**src/rtl/norm_shifter.sv**
```systemverilog
// Iterative left normalizer: binary-searches the shift that brings the operand
// to normalized form (leading one, or single sign bit) and returns word + amount.
module norm_shifter #(
    parameter int WIDTH = 32,
    parameter int AMT_W = $clog2(WIDTH)
) (
    input  logic             clk,
    input  logic             rst,
    input  logic             valid_i,
    output logic             ready_o,
    input  logic             mode_i,
    input  logic [WIDTH-1:0] data_i,
    output logic             valid_o,
    input  logic             ready_i,
    output logic [WIDTH-1:0] data_o,
    output logic [AMT_W-1:0] amt_o,
    output logic             zero_o
);

    typedef enum logic [1:0] {IDLE, RUN, DONE} state_t;

    localparam logic [AMT_W-1:0] HALF_W    = AMT_W'(WIDTH / 2);
    localparam logic [AMT_W-1:0] LAST_STEP = AMT_W'(AMT_W - 1);
    localparam logic [AMT_W:0]   WIDTH_X   = (AMT_W + 1)'(WIDTH);
    localparam logic [AMT_W:0]   ONE_X     = (AMT_W + 1)'(1);

    state_t             state_q, state_d;
    logic [WIDTH-1:0]   x_q, x_d;
    logic               mode_q, mode_d;
    logic [AMT_W-1:0]   amt_q, amt_d;
    logic [AMT_W-1:0]   step_q, step_d;
    logic               opz_q, opz_d;
    logic               ready_q, ready_d;
    logic               valid_q, valid_d;
    logic [WIDTH-1:0]   data_q, data_d;
    logic [AMT_W-1:0]   amt_out_q, amt_out_d;
    logic               zero_out_q, zero_out_d;

    logic [AMT_W-1:0]   w;
    logic [AMT_W:0]     w_x;
    logic [WIDTH-1:0]   top_u, top_s, mask_s;
    logic               hit;
    logic [WIDTH-1:0]   x_step;
    logic [AMT_W-1:0]   amt_step;

    // One search step: test whether the top w bits (unsigned) or top w+1 bits
    // (signed) are redundant, and if so commit a shift of w.
    always_comb begin
        w        = HALF_W >> step_q;
        w_x      = {1'b0, w};
        top_u    = x_q >> (WIDTH_X - w_x);
        top_s    = x_q >> (WIDTH_X - w_x - ONE_X);
        mask_s   = ~({WIDTH{1'b1}} << (w_x + ONE_X));
        hit      = mode_q ? ((top_s == '0) || (top_s == mask_s)) : (top_u == '0);
        x_step   = hit ? (x_q << w) : x_q;
        amt_step = hit ? (amt_q + w) : amt_q;
    end

    always_comb begin
        state_d    = state_q;
        x_d        = x_q;
        mode_d     = mode_q;
        amt_d      = amt_q;
        step_d     = step_q;
        opz_d      = opz_q;
        data_d     = data_q;
        amt_out_d  = amt_out_q;
        zero_out_d = zero_out_q;

        case (state_q)
            IDLE: begin
                if (valid_i && ready_q) begin
                    x_d     = data_i;
                    mode_d  = mode_i;
                    amt_d   = '0;
                    step_d  = '0;
                    opz_d   = (data_i == '0);
                    state_d = RUN;
                end
            end
            RUN: begin
                x_d    = x_step;
                amt_d  = amt_step;
                step_d = step_q + AMT_W'(1);
                if (step_q == LAST_STEP) begin
                    data_d     = x_step;
                    amt_out_d  = amt_step;
                    zero_out_d = opz_q;
                    state_d    = DONE;
                end
            end
            DONE: begin
                if (ready_i) begin
                    state_d = IDLE;
                end
            end
            default: state_d = IDLE;
        endcase

        ready_d = (state_d == IDLE);
        valid_d = (state_d == DONE);
    end

    always_ff @(posedge clk) begin
        if (rst) begin
            state_q    <= IDLE;
            mode_q     <= 1'b0;
            amt_q      <= '0;
            step_q     <= '0;
            opz_q      <= 1'b0;
            ready_q    <= 1'b1;
            valid_q    <= 1'b0;
            data_q     <= '0;
            amt_out_q  <= '0;
            zero_out_q <= 1'b0;
        end else begin
            state_q    <= state_d;
            x_q        <= x_d;
            mode_q     <= mode_d;
            amt_q      <= amt_d;
            step_q     <= step_d;
            opz_q      <= opz_d;
            ready_q    <= ready_d;
            valid_q    <= valid_d;
            data_q     <= data_d;
            amt_out_q  <= amt_out_d;
            zero_out_q <= zero_out_d;
        end
    end

    assign ready_o = ready_q;
    assign valid_o = valid_q;
    assign data_o  = data_q;
    assign amt_o   = amt_out_q;
    assign zero_o  = zero_out_q;

endmodule

```
**config.mk**
```make
export PLATFORM = ihp-sg13g2
export DESIGN_NAME = norm_shifter
export DESIGN_NICKNAME = d
export VERILOG_FILES = /design/src/rtl/norm_shifter.sv
export SDC_FILE = /design/constraint.sdc
export NUM_CORES = 1
export LEC_CHECK = 0
export BUFFER_PORTS_ARGS = -buffer_cell sg13g2_buf_4
export CAP_MARGIN = 5
export CORE_ASPECT_RATIO = 2
export CORE_MARGIN = 20
export CORE_UTILIZATION = 30
export CTS_CLUSTER_SIZE = 8
export DETAILED_ROUTE_END_ITERATION = 10
export GPL_ROUTABILITY_DRIVEN = 0
export PLACE_DENSITY = 0.52
export SYNTH_ARGS = -nofsm -noshare
export SYNTH_HDL_FRONTEND = slang
export SYNTH_SLANG_ARGS = --single-unit
```
**constraint.sdc**
```tcl
create_clock -name clk -period 3.7 [get_ports clk]
set_clock_uncertainty 0.2 [all_clocks]
set_input_delay 0.555 -clock clk [delete_from_list [all_inputs] [get_ports clk]]
set_output_delay 0.555 -clock clk [all_outputs]
set_load 0.02 [all_outputs]
```
==> key figures, run 1 <==
Status
  – Status: finished with violations
  – Failing checks: max-fanout violations

Final layout
  – Number of inserted diodes: 0
  – Leading cell type in the layout, fill and taps excluded: buf_1
  – Synth-to-layout area growth: 20.4%
  – # fillers: 2,663
  – Cell Count, Final, Fillers Out: approximately 1,100
  – FF+latch area: approximately 4200 um^2
  – Multi-input gate area: 6930 um^2
  – Most frequent cells in the layout: 100 x buf_1, 92 x o21ai_1, 86 x a21oi_1
  – Layout Nets: 1,103
  – Layout cell share with drive strength beyond 1: 10.2%

Global routing
  – Antenna violations before repair: 0
  – Overflow after GRT: 0
  – Largest net degree at the start of global routing: 17
  – Vias in the first global route: 7,307
  – First-pass GRT wire length: roughly 59,000 um
  – GRT Util Overall: a little under a tenth

Detailed routing
  – Wire length on Metal3: around 15,000 um
  – DRC viols: 0
  – DRT Wirelength: ~40,000 um
  – Top Metal Used: Metal5
  – Pre-antenna DRT Iters: 5
  – Wirelength per Cell: 38.1 um
  – Final ANT Viol Nets: 0
  – WL Metal4: 6020 um
  – Detailed-route via count: 7,648
  – WL Metal2: slightly below 20,000 um
  – Vias per cell: 7.11
  – Drt first-iter violations: 713

Logic synthesis
  – Compound-Gate Fraction of Synth Area: 20.7%
  – Number of synthesized register bits: 85
  – XOR/XNOR Fraction of Synth Area: 0.479%
  – Largest family of logic cells by synthesized area: simple AND/OR/NAND/NOR gates
  – Leading area contributor after synthesis: dfrbpq_1
  – Ranking of synthesized cells by area: dfrbpq_1 34%, mux2_1 8.2%, o21ai_1 6.9%
  – Post-synthesis mux area share: 9.81%
  – Post-Syn Instances: 886
  – Syn_area_per_cell: 13.7 um^2
  – Post-synthesis simple-gate area fraction: 26.2%
  – Sequential-to-total area share from yosys stat: 34.4%
  – Post-synthesis cell area: 12,100 um^2
  – Yosys warnings: 1
  – Top cell type's share of synthesized area: 34.4%
  – Top FF cell, synth: dfrbpq_1
  – Synth cell types: 35

Floorplanning
  – Ports: just under 80
  – Initial Utilization: 30.6%
  – Die height: 324 um
  – # Taps: 0
  – Die X: 182 um
  – FP Rows: between 70 and 80
  – Core area: between 30,000 and 40,000 um^2
  – Die area: 59,000 um^2

Timing
  – Max-fanout violation count: 1
  – WHS: approximately 0.095 ns
  – Ratio of final minimum period to clock period: 81.8%
  – Pins Over Slew Limit: 0
  – Max Clk Rate: 330 MHz
  – Final setup vio count: 0
  – Rel. slew slack: 74.8%
  – Minimum clock period: 3.03 ns
  – Final Worst Setup Slack: roughly 0.67 ns
  – Slew @ Worst Pin: 0.632 ns
  – Final setup TNS: 0 ns
  – RSZ-0062 raised after global routing: false
  – Final hold vios: 0

Worst setup path
  – Critical Path Fanout Max: 8
  – RR Startpoint: step_q[0]
  – Setup CP Type: flop to flop
  – Worst Path Required: 3.60 ns
  – CP arrival: 2.92 ns
  – Worst setup EP type: flop
  – Worst setup SP type: flop
  – CP Launch Point: step_q[0]

CTS
  – Clock sinks: between 80 and 90
  – CTS resizes: 0
  – TritonCTS clock tree: done
  – CTS Buffer Depth: 2
  – Clock slew at reported path FFs: about 0.03 ns
  – CTS buffer count: 17
  – H-Tree Depth: 4
  – Clock latency on the worst-skew pair: around 0.22 ns
  – Setup bufs post-CTS: 0
  – Hold buffer count at CTS: 0
  – CTS Root Cell: buf_16

Power and ir drop
  – Peak VDD IR: 11,400 uV
  – PD cells: 210 nW/um^2
  – LEAKAGE: 1620 nW

Placement
  – Port Buffers: between 70 and 80
  – HPWL Detailed: 33,800 um
  – Pre-CTS setup slack: 0.772 ns
  – Cell Count Post-Placement: 1,047

Min path
  – Hold Startpoint: data_o[22]
  – Hold WC Path Type: flop to flop

Job
  – Max_cap viols: 0
area by class of cell:
cell class,count,area share [%]
multi-input combinational,666,47.5
sequential,85,28.5
timing repair buffer,182,13.0
clock buffer,17,5.29
tie,85,4.23
inverter,29,1.08
clock inverter,11,0.410
path summary, 6_finish.rpt:
| kind | endpoint | cells past startpoint | slack, ns |
|---|---|---|---|
| setup / recovery | data_o[13] | 15 | 0.67 |
| hold / removal | data_o[22] | 2 | 0.09 |
| hold reg to reg | data_o[22] | 2 | 0.09 |
| setup reg to reg | data_o[13] | 15 | 0.67 |
power by group:
part           internal (mW)  switching, mW  total [mW]
Combinational          0.215          0.361       0.576
Sequential              1.35          0.138        1.49
Clock                  0.672          0.332        1.01
cell usage after synthesis (all sizes together) (2+ instances only):
cell / count
nand2: 65
or2: 6
mux2: 55
or4: 6
nor4: 17
a221oi: 21
nor2: 73
and4: 4
buf: 105
nand3: 76
and2: 14
a21oi: 88
a21o: 16
and3: 2
dfrbpq: 85
nand3b: 8
nand4: 17
nor2b: 8
xnor2: 4
o21ai: 92
inv: 29
a22oi: 33
nor3: 39
or3: 4
nand2b: 13
mux4: 5
registers in the layout, summed over array words and instances (netlist names):
signal and cells:
x_q 32, step_q 5, ready_o 1, amt_q 5, mode_q 1, zero_o 1
data_o 32, state_q 2, amt_o 5, opz_q 1
layer usage:
metal / global-route usage [%] / vias to the layer above
Metal5: 0 / -
Metal4: 2.85 / 22
Metal3: 11.7 / 493
Metal2: 24.3 / 3591
Metal1: - / 3542
through the flow:
stage	cell area (um^2)	utilization, %	total power, mW
3_3_place_gp	13800	34.7	2.06
6_report	14600	36.8	3.07
3_5_place_dp	13800	34.7	2.05
5_1_grt	14600	36.8	3.18
2_1_floorplan	12700	-	1.79
4_1_cts	14600	36.8	3.07
worst max-delay path, cell delays in order, from the launching register on:
cell and delay, ns:
dfrbpq_1 0.24, buf_1 0.14, buf_1 0.16, inv_1 0.06, buf_1 0.20, nor2_2 0.25
a221oi_1 0.16, or4_1 0.23, a22oi_1 0.18, nand2_2 0.18, nand2_1 0.20, buf_2 0.17
buf_1 0.15, buf_1 0.19, nand3b_1 0.12, nand3_1 0.07
cell families after synthesis:
group           after synthesis
other cells                   1
flops                        85
simple gates                352
mux                          60
compound gates              250
buf+inv                     134
xor+xnor                      4
Note: power is estimated with default switching activity, not from simulation.
==> run 2, diff against run 1 <==
--- a/config.mk
+++ b/config.mk
@@ -13,7 +13,7 @@
 export CTS_CLUSTER_SIZE = 8
 export DETAILED_ROUTE_END_ITERATION = 10
 export GPL_ROUTABILITY_DRIVEN = 0
-export PLACE_DENSITY = 0.52
+export PLACE_DENSITY = 0.54
 export SYNTH_ARGS = -nofsm -noshare
 export SYNTH_HDL_FRONTEND = slang
 export SYNTH_SLANG_ARGS = --single-unit
==> constraint.sdc (replaced) <==
create_clock -name clk -period 2.5 [get_ports clk]
set_clock_uncertainty 0.2 [all_clocks]
set_input_delay 0.375 -clock clk [delete_from_list [all_inputs] [get_ports clk]]
set_output_delay 0.375 -clock clk [all_outputs]
set_load 0.02 [all_outputs]
==> run 2 against run 1 <==
The run still ends with max-fanout violations unresolved. Utilization increased by 2.9 points. Register-to-register slack lost 0.62 ns. Sequential cell count stayed put. Maximum frequency increased by 24%. Critical path depth decreased by 4.
==> key figures, run 2 (same netlist as run 1, synthesis figures left out) <==
Job
  – Max_cap viols: 0 (unchanged)

Timing
  – Final setup TNS: 0 ns (unchanged)
  – Pins Over Slew Limit: 0 (unchanged)
  – Ratio of final minimum period to clock period: 97.7% (+16 points)
  – Slew @ Worst Pin: 0.402 ns (-0.231 ns)
  – Minimum clock period: 2.44 ns (-0.583 ns)
  – Max Clk Rate: 409 MHz (+24%)
  – Rel. slew slack: 84.0% (+9.2 points)
  – WHS: 0.100 ns (+0.00526 ns)
  – Max-fanout violation count: 1 (unchanged)
  – Final Worst Setup Slack: 0.0568 ns (-0.617 ns)
  – Final setup vio count: 0 (unchanged)
  – Final hold vios: 0 (unchanged)
  – RSZ-0062 raised after global routing: true

Final layout
  – Layout cell share with drive strength beyond 1: 14.5% (+4.3 points)
  – Post-Layout Inst Area: 15,700 um^2 (+7.9%)
  – Cell Count, Final, Fillers Out: 1,184 (+10%)
  – Synth-to-layout area growth: 29.9%
  – Layout Nets: 1,212 (+9.9%)
  – Most frequent cells in the layout: 158 x buf_1, 92 x o21ai_1, 87 x buf_4
  – Number of inserted diodes: 0 (unchanged)
  – Fin util: 39.7% (+2.9 points)
  – Leading cell type in the layout, fill and taps excluded: buf_1

Min path
  – Hold WC Path Type: flop to flop
  – Hold Startpoint: zero_o
  – Hold Path Cell Cnt: 2 (unchanged)
  – Worst-case hold path end point: zero_o

Floorplanning
  – FP Rows: 74 (unchanged)
  – Core area: 39,600 um^2 (unchanged)
  – Die height: 324 um (unchanged)
  – # Taps: 0 (unchanged)
  – Die area: 59,000 um^2 (unchanged)
  – Initial Utilization: 30.6% (unchanged)
  – Die X: 182 um (unchanged)
  – Ports: 77 (unchanged)

Status
  – Status: finished with violations
  – Failing checks: max-fanout violations

CTS
  – H-Tree Depth: 4 (unchanged)
  – CTS Buffer Depth: 2 (unchanged)
  – TritonCTS clock tree: done
  – CTS Root Cell: buf_16
  – Clock slew at reported path FFs: 0.03 ns (about the same)
  – CTS buffer count: 17 (unchanged)
  – Clock sinks: 85 (unchanged)
  – Clock latency on the worst-skew pair: 0.24 ns (+0.02 ns)
  – Hold buffer count at CTS: 0 (unchanged)

Detailed routing
  – DRC viols: 0 (unchanged)
  – Detailed-route via count: 8,157 (+6.7%)
  – Final ANT Viol Nets: 0 (unchanged)
  – Wirelength per Cell: 36.8 um (-3.4%)
  – Pre-antenna DRT Iters: 4 (-1)
  – Drt first-iter violations: 788 (+11%)
  – DRT Wirelength: 43,500 um (+6.4%)
  – Vias per cell: 6.89 (-3.2%)

Placement
  – Cell Count Post-Placement: 1,152 (+10%)
  – Port Buffers: 76 (unchanged)
  – Placed cell area: 14,800 um^2 (+7.5%)
  – Pre-CTS setup slack: -0.0149 ns (-0.787 ns)
  – HPWL Detailed: 36,300 um (+7.5%)

Global routing
  – GRT Util Overall: 9.86% (+0.58 points)
  – Overflow after GRT: 0 (unchanged)
  – Largest net degree at the start of global routing: 17 (unchanged)
  – Vias in the first global route: 7,531 (+3.1%)
  – First-pass GRT wire length: 61,700 um (+5.0%)
  – Antenna violations before repair: 0 (unchanged)

Worst setup path
  – Worst R2R Setup Slack: 0.06 ns (-0.62 ns)
  – RR Startpoint: step_q[3]
  – Critical Path Fanout Max: 8 (unchanged)
  – Worst setup SP type: flop
  – CP arrival: 2.31 ns (-0.61 ns)
  – Worst Path Required: 2.36 ns (-1.24 ns)
  – Worst setup EP type: flop
  – Setup CP Type: flop to flop
  – Reg2reg path depth: 11 (-4)
  – Reg-to-reg endpoint: x_q[14]

Power and ir drop
  – Total power: 4.67 mW (+52%)
  – LEAKAGE: 1570 nW (-3.2%)
  – PD cells: 297 nW/um^2 (+41%)
  – Peak VDD IR: 9260 uV (-19%)
==> run 2: layout make-up <==
type | count | area (um^2)
clock buffers | 17 | 771
tie cells | 85 | 617
fillers | 2606 | 23900
flip-flops and latches | 85 | 4170
clock inverters | 11 | 59.9
inverters | 29 | 161
repair buffers | 291 | 3000
multi-input cells | 666 | 6960
==> run 2: worst max-delay path by stage <==
stage / end / slack (ns) / from / depth (start not counted)
6_report: x_q[14] / 0.06 / step_q[3] / 11
2_1_floorplan: data_o[23] / 0.44 / step_q[0] / 14
3_5_place_dp: x_q[14] / -0.01 / step_q[0] / 13
3_3_place_gp: x_q[24] / -0.04 / step_q[3] / 12
5_1_grt: x_q[27] / -0.01 / step_q[1] / 13
4_1_cts: x_q[27] / 0.0005 / step_q[1] / 12
==> run 2: where the power goes <==
group / total, mW / internal (mW) / switching, mW
Clock: 1.49 / 0.994 / 0.493
Sequential: 2.18 / 1.99 / 0.187
Combinational: 1.01 / 0.398 / 0.608
==> run 2: critical path: stages, from the launching register on <==
cell and delay, ns:
dfrbpq_1 0.28, buf_1 0.17, or4_1 0.14, nor2_2 0.07
a221oi_1 0.19, and4_1 0.22, nand4_1 0.19, a221oi_1 0.25
o21ai_1 0.16, buf_8 0.13, buf_8 0.08, a221oi_1 0.21
==> run 2: metal layers <==
metal	wire, um	track usage [%]
Metal5	106	0
Metal4	7280	3.45
Metal3	15000	11.6
Metal2	21100	26.4
==> run 2: timing repair <==
action                     CTS  global route
setup endpoints to repair    3            73
cloned                       0             0
setup buffers                0             4
pin swaps                    1             7
resized for setup            2            18
